--- src/rtl/uart_rx.sv ---
// uart_rx: oversampling UART receiver with 2-flop input synchronizer and registered pulse outputs.
// Defining UART_RX_PARITY_EN adds a parity bit (sense set by PARITY_ODD) and enables parity_err.
module uart_rx #(
    parameter int DATA_WIDTH = 8,
    parameter int TIME       = 16,
    parameter int PARITY_ODD = 0
) (
    input  logic                  clk,
    input  logic                  reset,
    input  logic                  s_tick,
    input  logic                  rx,
    output logic [DATA_WIDTH-1:0] dout,
    output logic                  rx_done_tick,
    output logic                  frame_err,
    output logic                  parity_err
);
    localparam int TW = $clog2(TIME);
    localparam int BW = (DATA_WIDTH > 1) ? $clog2(DATA_WIDTH) : 1;
    localparam logic [TW-1:0] T_HALF = TW'(TIME / 2 - 1);
    localparam logic [TW-1:0] T_LAST = TW'(TIME - 1);
    localparam logic [BW-1:0] B_LAST = BW'(DATA_WIDTH - 1);

`ifdef UART_RX_PARITY_EN
    typedef enum logic [2:0] {IDLE, START, DATA, PARITY, STOP} state_t;
    logic par_bad;
`else
    typedef enum logic [2:0] {IDLE, START, DATA, STOP} state_t;
    assign parity_err = 1'b0;
`endif

    state_t                state;
    logic                  rx_m, rx_s, rx_prev;
    logic [TW-1:0]         tick_cnt;
    logic [BW-1:0]         bit_cnt;
    logic [DATA_WIDTH-1:0] shreg;

    // rx_prev gates the start edge so a held-low line (break) cannot re-trigger
    always_ff @(posedge clk or negedge reset) begin
        if (!reset) begin
            rx_m    <= 1'b1;
            rx_s    <= 1'b1;
            rx_prev <= 1'b1;
        end else begin
            rx_m    <= rx;
            rx_s    <= rx_m;
            rx_prev <= rx_s;
        end
    end

    always_ff @(posedge clk or negedge reset) begin
        if (!reset) begin
            state        <= IDLE;
            tick_cnt     <= '0;
            bit_cnt      <= '0;
            shreg        <= '0;
            dout         <= '0;
            rx_done_tick <= 1'b0;
            frame_err    <= 1'b0;
`ifdef UART_RX_PARITY_EN
            parity_err   <= 1'b0;
            par_bad      <= 1'b0;
`endif
        end else begin
            rx_done_tick <= 1'b0;
            frame_err    <= 1'b0;
`ifdef UART_RX_PARITY_EN
            parity_err   <= 1'b0;
`endif
            case (state)
                IDLE: begin
                    if (rx_prev && !rx_s) begin
                        state    <= START;
                        tick_cnt <= '0;
                    end
                end
                START: begin
                    if (s_tick) begin
                        if (tick_cnt == T_HALF) begin
                            tick_cnt <= '0;
                            bit_cnt  <= '0;
                            state    <= rx_s ? IDLE : DATA;
                        end else begin
                            tick_cnt <= tick_cnt + 1'b1;
                        end
                    end
                end
                DATA: begin
                    if (s_tick) begin
                        if (tick_cnt == T_LAST) begin
                            tick_cnt <= '0;
                            shreg    <= {rx_s, shreg[DATA_WIDTH-1:1]};
                            if (bit_cnt == B_LAST) begin
`ifdef UART_RX_PARITY_EN
                                state <= PARITY;
`else
                                state <= STOP;
`endif
                            end else begin
                                bit_cnt <= bit_cnt + 1'b1;
                            end
                        end else begin
                            tick_cnt <= tick_cnt + 1'b1;
                        end
                    end
                end
`ifdef UART_RX_PARITY_EN
                PARITY: begin
                    if (s_tick) begin
                        if (tick_cnt == T_LAST) begin
                            tick_cnt <= '0;
                            par_bad  <= ((^shreg) ^ rx_s) != PARITY_ODD[0];
                            state    <= STOP;
                        end else begin
                            tick_cnt <= tick_cnt + 1'b1;
                        end
                    end
                end
`endif
                STOP: begin
                    if (s_tick) begin
                        if (tick_cnt == T_LAST) begin
                            tick_cnt <= '0;
                            state    <= IDLE;
                            if (!rx_s) begin
                                frame_err <= 1'b1;
`ifdef UART_RX_PARITY_EN
                            end else if (par_bad) begin
                                parity_err <= 1'b1;
`endif
                            end else begin
                                dout         <= shreg;
                                rx_done_tick <= 1'b1;
                            end
                        end else begin
                            tick_cnt <= tick_cnt + 1'b1;
                        end
                    end
                end
                default: state <= IDLE;
            endcase
        end
    end
endmodule

--- config.mk ---
export PLATFORM = ihp-sg13g2
export DESIGN_NAME = uart_rx
export DESIGN_NICKNAME = d
export VERILOG_FILES = /design/src/rtl/uart_rx.sv
export SDC_FILE = /design/constraint.sdc
export NUM_CORES = 1
export LEC_CHECK = 0
export BUFFER_PORTS_ARGS = -buffer_cell sg13g2_buf_4
export CORE_MARGIN = 24
export CORE_UTILIZATION = 35
export DETAILED_ROUTE_END_ITERATION = 16
export PLACE_DENSITY_LB_ADDON = 0.2
export SLEW_MARGIN = 0
export SYNTH_ARGS = -nofsm -noshare
export SYNTH_HDL_FRONTEND = slang
export SYNTH_SLANG_ARGS = --single-unit
--- constraint.sdc ---
create_clock -name clk -period 3.5 [get_ports clk]
set_input_delay 1.05 -clock clk [delete_from_list [all_inputs] [get_ports clk]]
set_output_delay 1.05 -clock clk [all_outputs]
set_load 0.03 [all_outputs]
==> run metrics, run 1 <==
status=complete, no violations; final instance area=2680 µm²; placed instance area=2540 µm²; Post-Synthesis Cell Area=2360 µm²; Static Leak=254 nW; final WL=3470 µm; Reg2Reg Launch Point=tick_cnt[0]$_DFFE_PN0P_; std cell rows=21; CTS Buf Count=9; CP max stage cell=nor4_1; syn_area_per_cell=21.9 µm²; final hold slack=0.194 ns; die height=130 µm; Max-Cap Viols=0; Clk Latency, worst-skew pair=0.21 ns; final net count=139; actual slew at the worst max-slew pin=0.626 ns; fmax=0.403 GHz; GR Util All Layers=3.06%; Placed Cells=124; Die Area=16,900 µm²; Syn Nets=112; post-route ant nets=0; min-delay src=rx_m$_DFF_PN1_; DP Wirelength=2530 µm; combinational fraction of design power=11.5%; Clk pwr share=22.1%; sequential area share after synthesis=62.2%; Top FF cell, synth=dfrbpq_1; CP Class=in -> reg; Worst-path clk slew=0.03 ns; P_sw=0.155 mW; Startpoint Class=input pin; Data arrival, critical path=2.58 ns; Multi-input gate area=800 µm²; total power=0.797 mW; Critical Path Fanout Max=8; fin crit period=2.48 ns; worst setup margin=1.02 ns; vias=833; Final setup viols=0; Inserted Diodes=0; top-area cell type share of the netlist area=62.2%; r2r worst-path depth=4; Post-CTS Repair Setup Buffers=0; fin cells=135; area leader, netlist=dfrbpq_1; worst hold-check path type=reg -> reg; FF-to-FF End=dout[0]$_DFFE_PN0P_; Layout area overhead=13.5%; VDD IR max=0.00243 V; DIE WIDTH=130 µm; slowest stage delay, CP=0.61 ns; Hold Vio Cnt, Final=0; share of cells above drive strength 1=17.8%; Hold EP=rx_s$_DFF_PN1_; CTS tree=done; hold buffers post-CTS=0; crit path buf inv count=2; max-fanout violation count=0; # fillers=394; setup TNS=0 ns; Worst Path Required=3.59 ns; Clock Sinks=30; Synth Instances=108; dominant cells by area after synthesis=dfrbpq_1 (62%), mux2_1 (12%), nor2_1 (3.4%); Rel. slew slack=75.0%; Setup crit end kind=flop; io pins=15; CP Cell Sequence=buf_4 -> nand4_1 -> nor4_1 -> buf_1 -> mux2_1; Unique masters post-synth=28; Placement Setup Slack=0.814 ns; Final period util=70.9%; largest net degree at the start of global routing=9; Final Max Slew Viols=0; Routed wire per std cell=25.7 µm; Overflow after GRT=0; CP top delay family=simple AND/OR/NAND/NOR gates; Clock H-tree levels=3; final core occ=41.2%; yosys warns=1; Pwr per Cell Area=297 nW/µm²; worst hold stages=0; CTS resizes=0; Synth top cells by count=dfrbpq_1 (30), mux2_1 (16), nor2_1 (11); FF+latch count, synth=30; first-pass iteration count of the detailed router=4; most common cell in the netlist=dfrbpq_1; drt initial violations=67; initial antenna violation count=0; Setup Skew=0.00566 ns; Residual DRC=0; R2R setup slack=1.69 ns; Core Area=6520 µm²; first-pass GRT wire length=5650 µm; clk root buf=buf_4; switch share=19.4%; unrepaired setup endpoints after global routing=no; Seq. cell area=1470 µm²; vias in the first global route=858; clk buf depth=2; Internal Power=0.642 mW; # Taps=0; Starting Density=36.3%; IO buf count=13; GPL Wtd Cong=0.488; Via density=6.17; share of power burned in registers=66.4%
[worst max-delay path by stage]
| stage | startpoint | to | slack (ns) | depth (start not counted) |
|---|---|---|---|---|
| 6_report | s_tick | dout[0]$_DFFE_PN0P_ | 1.02 | 5 |
| 5_1_grt | s_tick | dout[2]$_DFFE_PN0P_ | 0.88 | 5 |
| 4_1_cts | s_tick | dout[0]$_DFFE_PN0P_ | 1.03 | 5 |
| 3_5_place_dp | s_tick | dout[0]$_DFFE_PN0P_ | 0.81 | 5 |
| 3_3_place_gp | s_tick | dout[3]$_DFFE_PN0P_ | 0.89 | 5 |
| 2_1_floorplan | s_tick | shreg[6]$_DFFE_PN0P_ | 1.66 | 4 |
[power by group through the flow]
stage                     registers [mW]  clock network [mW]  logic [mW]
after floorplan                    0.529                   0      0.0825
after global placement             0.535                   0      0.0891
after detailed placement           0.534                   0      0.0913
after CTS                          0.530               0.180      0.0918
after global routing               0.533               0.197       0.103
final                              0.530               0.176      0.0915
[layout by cell type (no fill, tap or decap), types with 4 or more instances in the layout]
cell type,n
mux2_1,16
a21oi_1,8
buf_1,8
nor2_1,11
o21ai_1,5
dfrbpq_1,30
buf_4,22
inv_1,5
nand2_1,4
[final cells by class]
cell class / count / area share [%]
clock inverter: 2 / 0.406
timing repair buffer: 21 / 9.20
clock buffer: 9 / 4.87
tie: 1 / 0.271
sequential: 30 / 54.8
multi-input combinational: 69 / 29.8
inverter: 3 / 0.609
[cells by family after synthesis]
| kind of cell | count (synthesis) | share of synthesized area (%) |
|---|---|---|
| simple gates | 32 | 12.1 |
| flops | 30 | 62.2 |
| compound gates | 18 | 7.68 |
| mux | 16 | 12.3 |
| buf+inv | 8 | 3.61 |
| xor+xnor | 3 | 1.84 |
| other cells | 1 | 0.307 |
[metal layers]
metal / vias up / routed length, µm / GRT usage, %
Metal1: 453 / - / -
Metal2: 368 / 1850 / 7.90
Metal3: 12 / 1560 / 4.71
Metal4: 0 / 48 / 0
Metal5: - / 0 / 0
[flip-flops by register name, indices dropped and copies added, names as in the netlist]
name / flops
tick_cnt: 4
shreg: 8
rx_done_tick: 1
rx_prev: 1
rx_m: 1
bit_cnt: 3
dout: 8
state: 2
rx_s: 1
frame_err: 1
Power figures use the tool's default switching activity.
==> inputs of run 2 (changes only) <==
- clock period: 3.5 -> 2.5 ns (I/O delays scaled with it)
==> run metrics, run 2 (same netlist as run 1, synthesis figures left out) <==
GR Util All Layers=3.10% (+0.041 points); Critical Path Fanout Max=8 (unchanged); Startpoint Class=input pin; drt initial violations=55 (-18%); VDD IR max=0.00385 V (+59%); first-pass iteration count of the detailed router=4 (unchanged); Setup crit end kind=flop; post-route ant nets=0 (unchanged); status=complete, no violations; Pwr per Cell Area=414 nW/µm² (+39%); Post-CTS Repair Setup Buffers=0 (unchanged); initial antenna violation count=0 (unchanged); GPL Wtd Cong=0.489 (+0.18%); Via density=6.37 (+3.3%); final WL=3380 µm (-2.5%); fmax=0.606 GHz; share of cells above drive strength 1=17.5% (-0.26 points); vias=873 (+4.8%); setup TNS=0 ns (unchanged); hold buffers post-CTS=0 (unchanged); Starting Density=36.3% (unchanged); Rel. slew slack=91.4% (+16 points); Die Area=16,900 µm² (unchanged); DP Wirelength=2480 µm (-1.7%); CP Class=in -> reg; Residual DRC=0 (unchanged); Core Area=6520 µm² (unchanged); largest net degree at the start of global routing=9 (unchanged); fin crit period=1.65 ns; vias in the first global route=937 (+9.2%); Final setup viols=0 (unchanged); io pins=15 (unchanged); Data arrival, critical path=1.75 ns (-0.83 ns); commonest cells after routing, fill and taps aside=dfrbpq_1 (30), buf_4 (22), mux2_1 (16); Max-Cap Viols=0 (unchanged); CTS Buf Count=9 (unchanged); worst hold-check path type=reg -> reg; std cell rows=21 (unchanged); Inserted Diodes=0 (unchanged); Routed wire per std cell=24.7 µm (-3.9%); unrepaired setup endpoints after global routing=no; Worst-path clk slew=0.04 ns (about the same); # Taps=0 (unchanged); Setup Skew=0.00502 ns (-0.000633 ns); CTS tree=done; Clock H-tree levels=3 (unchanged); biggest registers after layout=dout: 8 flops, shreg: 8 flops, tick_cnt: 4 flops; max-fanout violation count=0 (unchanged); first-pass GRT wire length=5800 µm (+2.7%); clk buf depth=2 (unchanged); DIE WIDTH=130 µm (unchanged); Static Leak=248 nW (-2.3%); most common library cell in the layout ignoring fill and taps=dfrbpq_1; Worst Path Required=2.59 ns (-1.00 ns); Clk Latency, worst-skew pair=0.21 ns (about the same); Final period util=66.0%; Final Max Slew Viols=0 (unchanged); IO buf count=13 (unchanged); Clock Sinks=30 (unchanged); clk root buf=buf_4; Layout area overhead=14.1%; Hold Vio Cnt, Final=0 (unchanged); final net count=141 (+1.4%); Overflow after GRT=0 (unchanged); CTS resizes=0 (unchanged); # fillers=415 (+5.3%); actual slew at the worst max-slew pin=0.216 ns (-0.411 ns); final core occ=41.4% (+0.22 points); die height=130 µm (unchanged)
run 2: cell types whose count changed in the layout (fill, tap and decap cells not counted), sizes merged:
| cell | before | now |
|---|---|---|
| buf | 30 | 32 |
run 2: critical path, stage by stage:
cell	delay, ns
buf_4	0.08
nand4_1	0.11
buf_1	0.16
nor4_1	0.12
buf_1	0.18
buf_1	0.17
mux2_1	0.18
run 2: path summary, 6_finish.rpt:
| path | from | end | slack (ns) | depth (start not counted) |
|---|---|---|---|---|
| setup / recovery | s_tick | dout[2]$_DFFE_PN0P_ | 0.85 | 7 |
| hold / removal | rx_m$_DFF_PN1_ | rx_s$_DFF_PN1_ | 0.20 | 0 |
| setup reg to reg | tick_cnt[0]$_DFFE_PN0P_ | dout[2]$_DFFE_PN0P_ | 1.21 | 6 |
| hold reg to reg | rx_m$_DFF_PN1_ | rx_s$_DFF_PN1_ | 0.20 | 0 |
| max in group asynchronous | reset | bit_cnt[0]$_DFFE_PN0P_ | 1.32 | 3 |
| min in group asynchronous | reset | shreg[7]$_DFFE_PN0P_ | 0.72 | 1 |
run 2: power by group:
group	switching, mW	internal [mW]
clock	0.111	0.134
combinational	0.0706	0.0565
sequential	0.0347	0.709
total	0.216	0.899
run 2: per-stage QoR:
stage | std cells | setup slack, ns | cell area [µm²] | hold slack [ns] | total power [mW]
after floorplan | 108 | 0.963 | 2360 | 0.184 | 0.856
after global placement | 126 | 0.632 | 2550 | 0.185 | 0.874
after detailed placement | 126 | 0.611 | 2550 | 0.187 | 0.877
after CTS | 137 | 0.844 | 2700 | 0.198 | 1.12
after global routing | 137 | 0.752 | 2700 | 0.204 | 1.17
final | 137 | 0.850 | 2700 | 0.196 | 1.12
run 2: cell type report:
class | instances | area (µm²) | area share [%]
inverter | 3 | 16.3 | 0.606
timing repair buffer | 23 | 261 | 9.69
clock inverter | 2 | 10.9 | 0.404
clock buffer | 9 | 131 | 4.85
tie | 1 | 7.26 | 0.269
multi-input combinational | 69 | 800 | 29.7
sequential | 30 | 1470 | 54.5
run 2: metal layers:
layer	routed length (µm)	global-route usage (%)	share of wire, %	vias to the layer above
Metal1	-	-	-	458
Metal5	0	0	0	-
Metal4	43	0	1.3	0
Metal3	1590	5.14	47	8
Metal2	1740	7.53	52	407
==> inputs of run 3 (changes only) <==
- clock period: 2.5 -> 1.41 ns (I/O delays scaled with it)
==> run metrics, run 3 (same netlist as run 1, synthesis figures left out) <==
fin cells=137 (unchanged); die height=130 µm (unchanged); Startpoint Class=input pin; Clock H-tree levels=3 (unchanged); Metal4 usage in global routing=0% (unchanged); std cell rows=21 (unchanged); biggest registers after layout=dout: 8 flops, shreg: 8 flops, tick_cnt: 4 flops; DP Wirelength=2370 µm (-4.6%); io pins=15 (unchanged); drt initial violations=58 (+5.5%); DR WL Metal3=1570 µm (-1.8%); Final Max Slew Viols=0 (unchanged); Clk Latency, worst-skew pair=0.21 ns (about the same); Internal Power=1.59 mW (+77%); GR Util All Layers=3.05% (-0.052 points); Starting Density=36.3% (unchanged); final core occ=41.9% (+0.50 points); Metal3 Use GR=5.20% (+0.061 points); Rel. slew slack=90.7% (-0.71 points); fin crit period=1.14 ns; crit path buf inv count=3 (-1); Post-CTS Repair Setup Buffers=0 (unchanged); CP Class=in -> reg; initial antenna violation count=0 (unchanged); CTS tree=done; unrepaired setup endpoints after global routing=no; commonest cells after routing, fill and taps aside=dfrbpq_1 (30), buf_4 (22), mux2_1 (16); Metal2 WL=1570 µm (-9.9%); grt peak-use layer=Metal2; Layout area overhead=15.5%; Placed Cells=126 (unchanged); clk buf depth=2 (unchanged); final net count=141 (unchanged); # fillers=384 (-7.5%); CP Cell Sequence=buf_4 -> nand4_1 -> buf_1 -> nor3_2 -> buf_8 -> mux2_1; combinational fraction of design power=11.2% (-0.2 points); final WL=3180 µm (-6.0%); Clk pwr share=21.9% (about the same); first-pass iteration count of the detailed router=4 (unchanged); hold buffers post-CTS=0 (unchanged); Final period util=80.7%; P_sw=0.378 mW (+75%); DIE WIDTH=130 µm (unchanged); final hold slack=0.195 ns (-0.00126 ns); total power=1.97 mW (+77%); Via density=5.96 (-6.5%); Data arrival, critical path=1.24 ns (-0.51 ns); CTS Buf Count=9 (unchanged); worst hold-check path type=reg -> reg; Hold Vio Cnt, Final=0 (unchanged); actual slew at the worst max-slew pin=0.234 ns (+0.0178 ns); fmax=0.879 GHz; Overflow after GRT=0 (unchanged); # Taps=0 (unchanged); CP top delay family=buffers and inverters; switch share=19.2% (-0.21 points); Metal4 routed WL=42 µm (-2.3%); worst setup margin=0.272 ns (-0.577 ns); clk root buf=buf_4; Worst-path clk slew=0.04 ns (about the same); Routed wire per std cell=23.2 µm (-6.0%); most common library cell in the layout ignoring fill and taps=dfrbpq_1; Worst Path Required=1.51 ns (-1.08 ns); largest net degree at the start of global routing=9 (unchanged); Pwr per Cell Area=723 nW/µm² (+75%); Core Area=6520 µm² (unchanged); setup TNS=0 ns (unchanged); Setup crit end kind=flop; share of cells above drive strength 1=19.0% (+1.5 points); GPL Wtd Cong=0.485 (-0.88%); share of power burned in registers=66.9% (+0.2 points); first-pass GRT wire length=5700 µm (-1.9%); Final setup viols=0 (unchanged); placed instance area=2590 µm² (+1.3%); final instance area=2730 µm² (+1.2%); Static Leak=254 nW (+2.3%); VDD IR max=0.00380 V (-1.5%); Inserted Diodes=0 (unchanged); slowest stage delay, CP=0.17 ns (about the same); Residual DRC=0 (unchanged); vias=816 (-6.5%); Critical Path Fanout Max=8 (unchanged); CTS resizes=0 (unchanged); Placement Setup Slack=0.0425 ns (-0.569 ns); vias in the first global route=933 (-0.43%); IO buf count=13 (unchanged); status=complete, no violations; CP max stage cell=buf_1; max-fanout violation count=0 (unchanged); Setup Skew=0.00340 ns (-0.00162 ns); Metal2 Use GR=7.20% (-0.32 points); Max-Cap Viols=0 (unchanged); post-route ant nets=0 (unchanged); Clock Sinks=30 (unchanged); Die Area=16,900 µm² (unchanged)
[run 3: cell count changes in the layout (fill, tap and decap cells not counted)]
cell and change:
buf_8 +2, buf_1 -2
[run 3: path summary, 6_finish.rpt]
path | start | to | slack (ns) | cells after the start
worst min register to register | rx_m$_DFF_PN1_ | rx_s$_DFF_PN1_ | 0.19 | 0
max in group asynchronous | reset | bit_cnt[1]$_DFFE_PN0P_ | 0.70 | 2
worst min-delay path | rx_m$_DFF_PN1_ | rx_s$_DFF_PN1_ | 0.19 | 0
worst max register to register | tick_cnt[3]$_DFFE_PN0P_ | dout[6]$_DFFE_PN0P_ | 0.29 | 5
worst max-delay path | s_tick | shreg[5]$_DFFE_PN0P_ | 0.27 | 6
min in group asynchronous | reset | rx_m$_DFF_PN1_ | 0.41 | 1
[run 3: power by group through the flow]
stage / Clock (mW) / Sequential, mW / Combinational, mW
after detailed placement: 0 / 1.33 / 0.221
after global routing: 0.483 / 1.33 / 0.258
final: 0.432 / 1.32 / 0.222
after CTS: 0.448 / 1.32 / 0.223
after global placement: 0 / 1.33 / 0.219
after floorplan: 0 / 1.31 / 0.205
[run 3: layout make-up]
cell class                      count  area (µm²)  area share [%]
Timing Repair Buffer               23         294            10.8
Inverter                            3        16.3           0.598
Clock buffer                        9         131            4.79
Multi-Input combinational cell     69         800            29.3
Sequential cell                    30        1470            53.9
Clock inverter                      2        10.9           0.399
Tie cell                            1        7.26           0.266
[run 3: layer usage]
metal,part of all wire (%),up-vias
Metal3,49,8
Metal1,-,457
Metal5,0,-
Metal4,1.3,0
Metal2,49,351
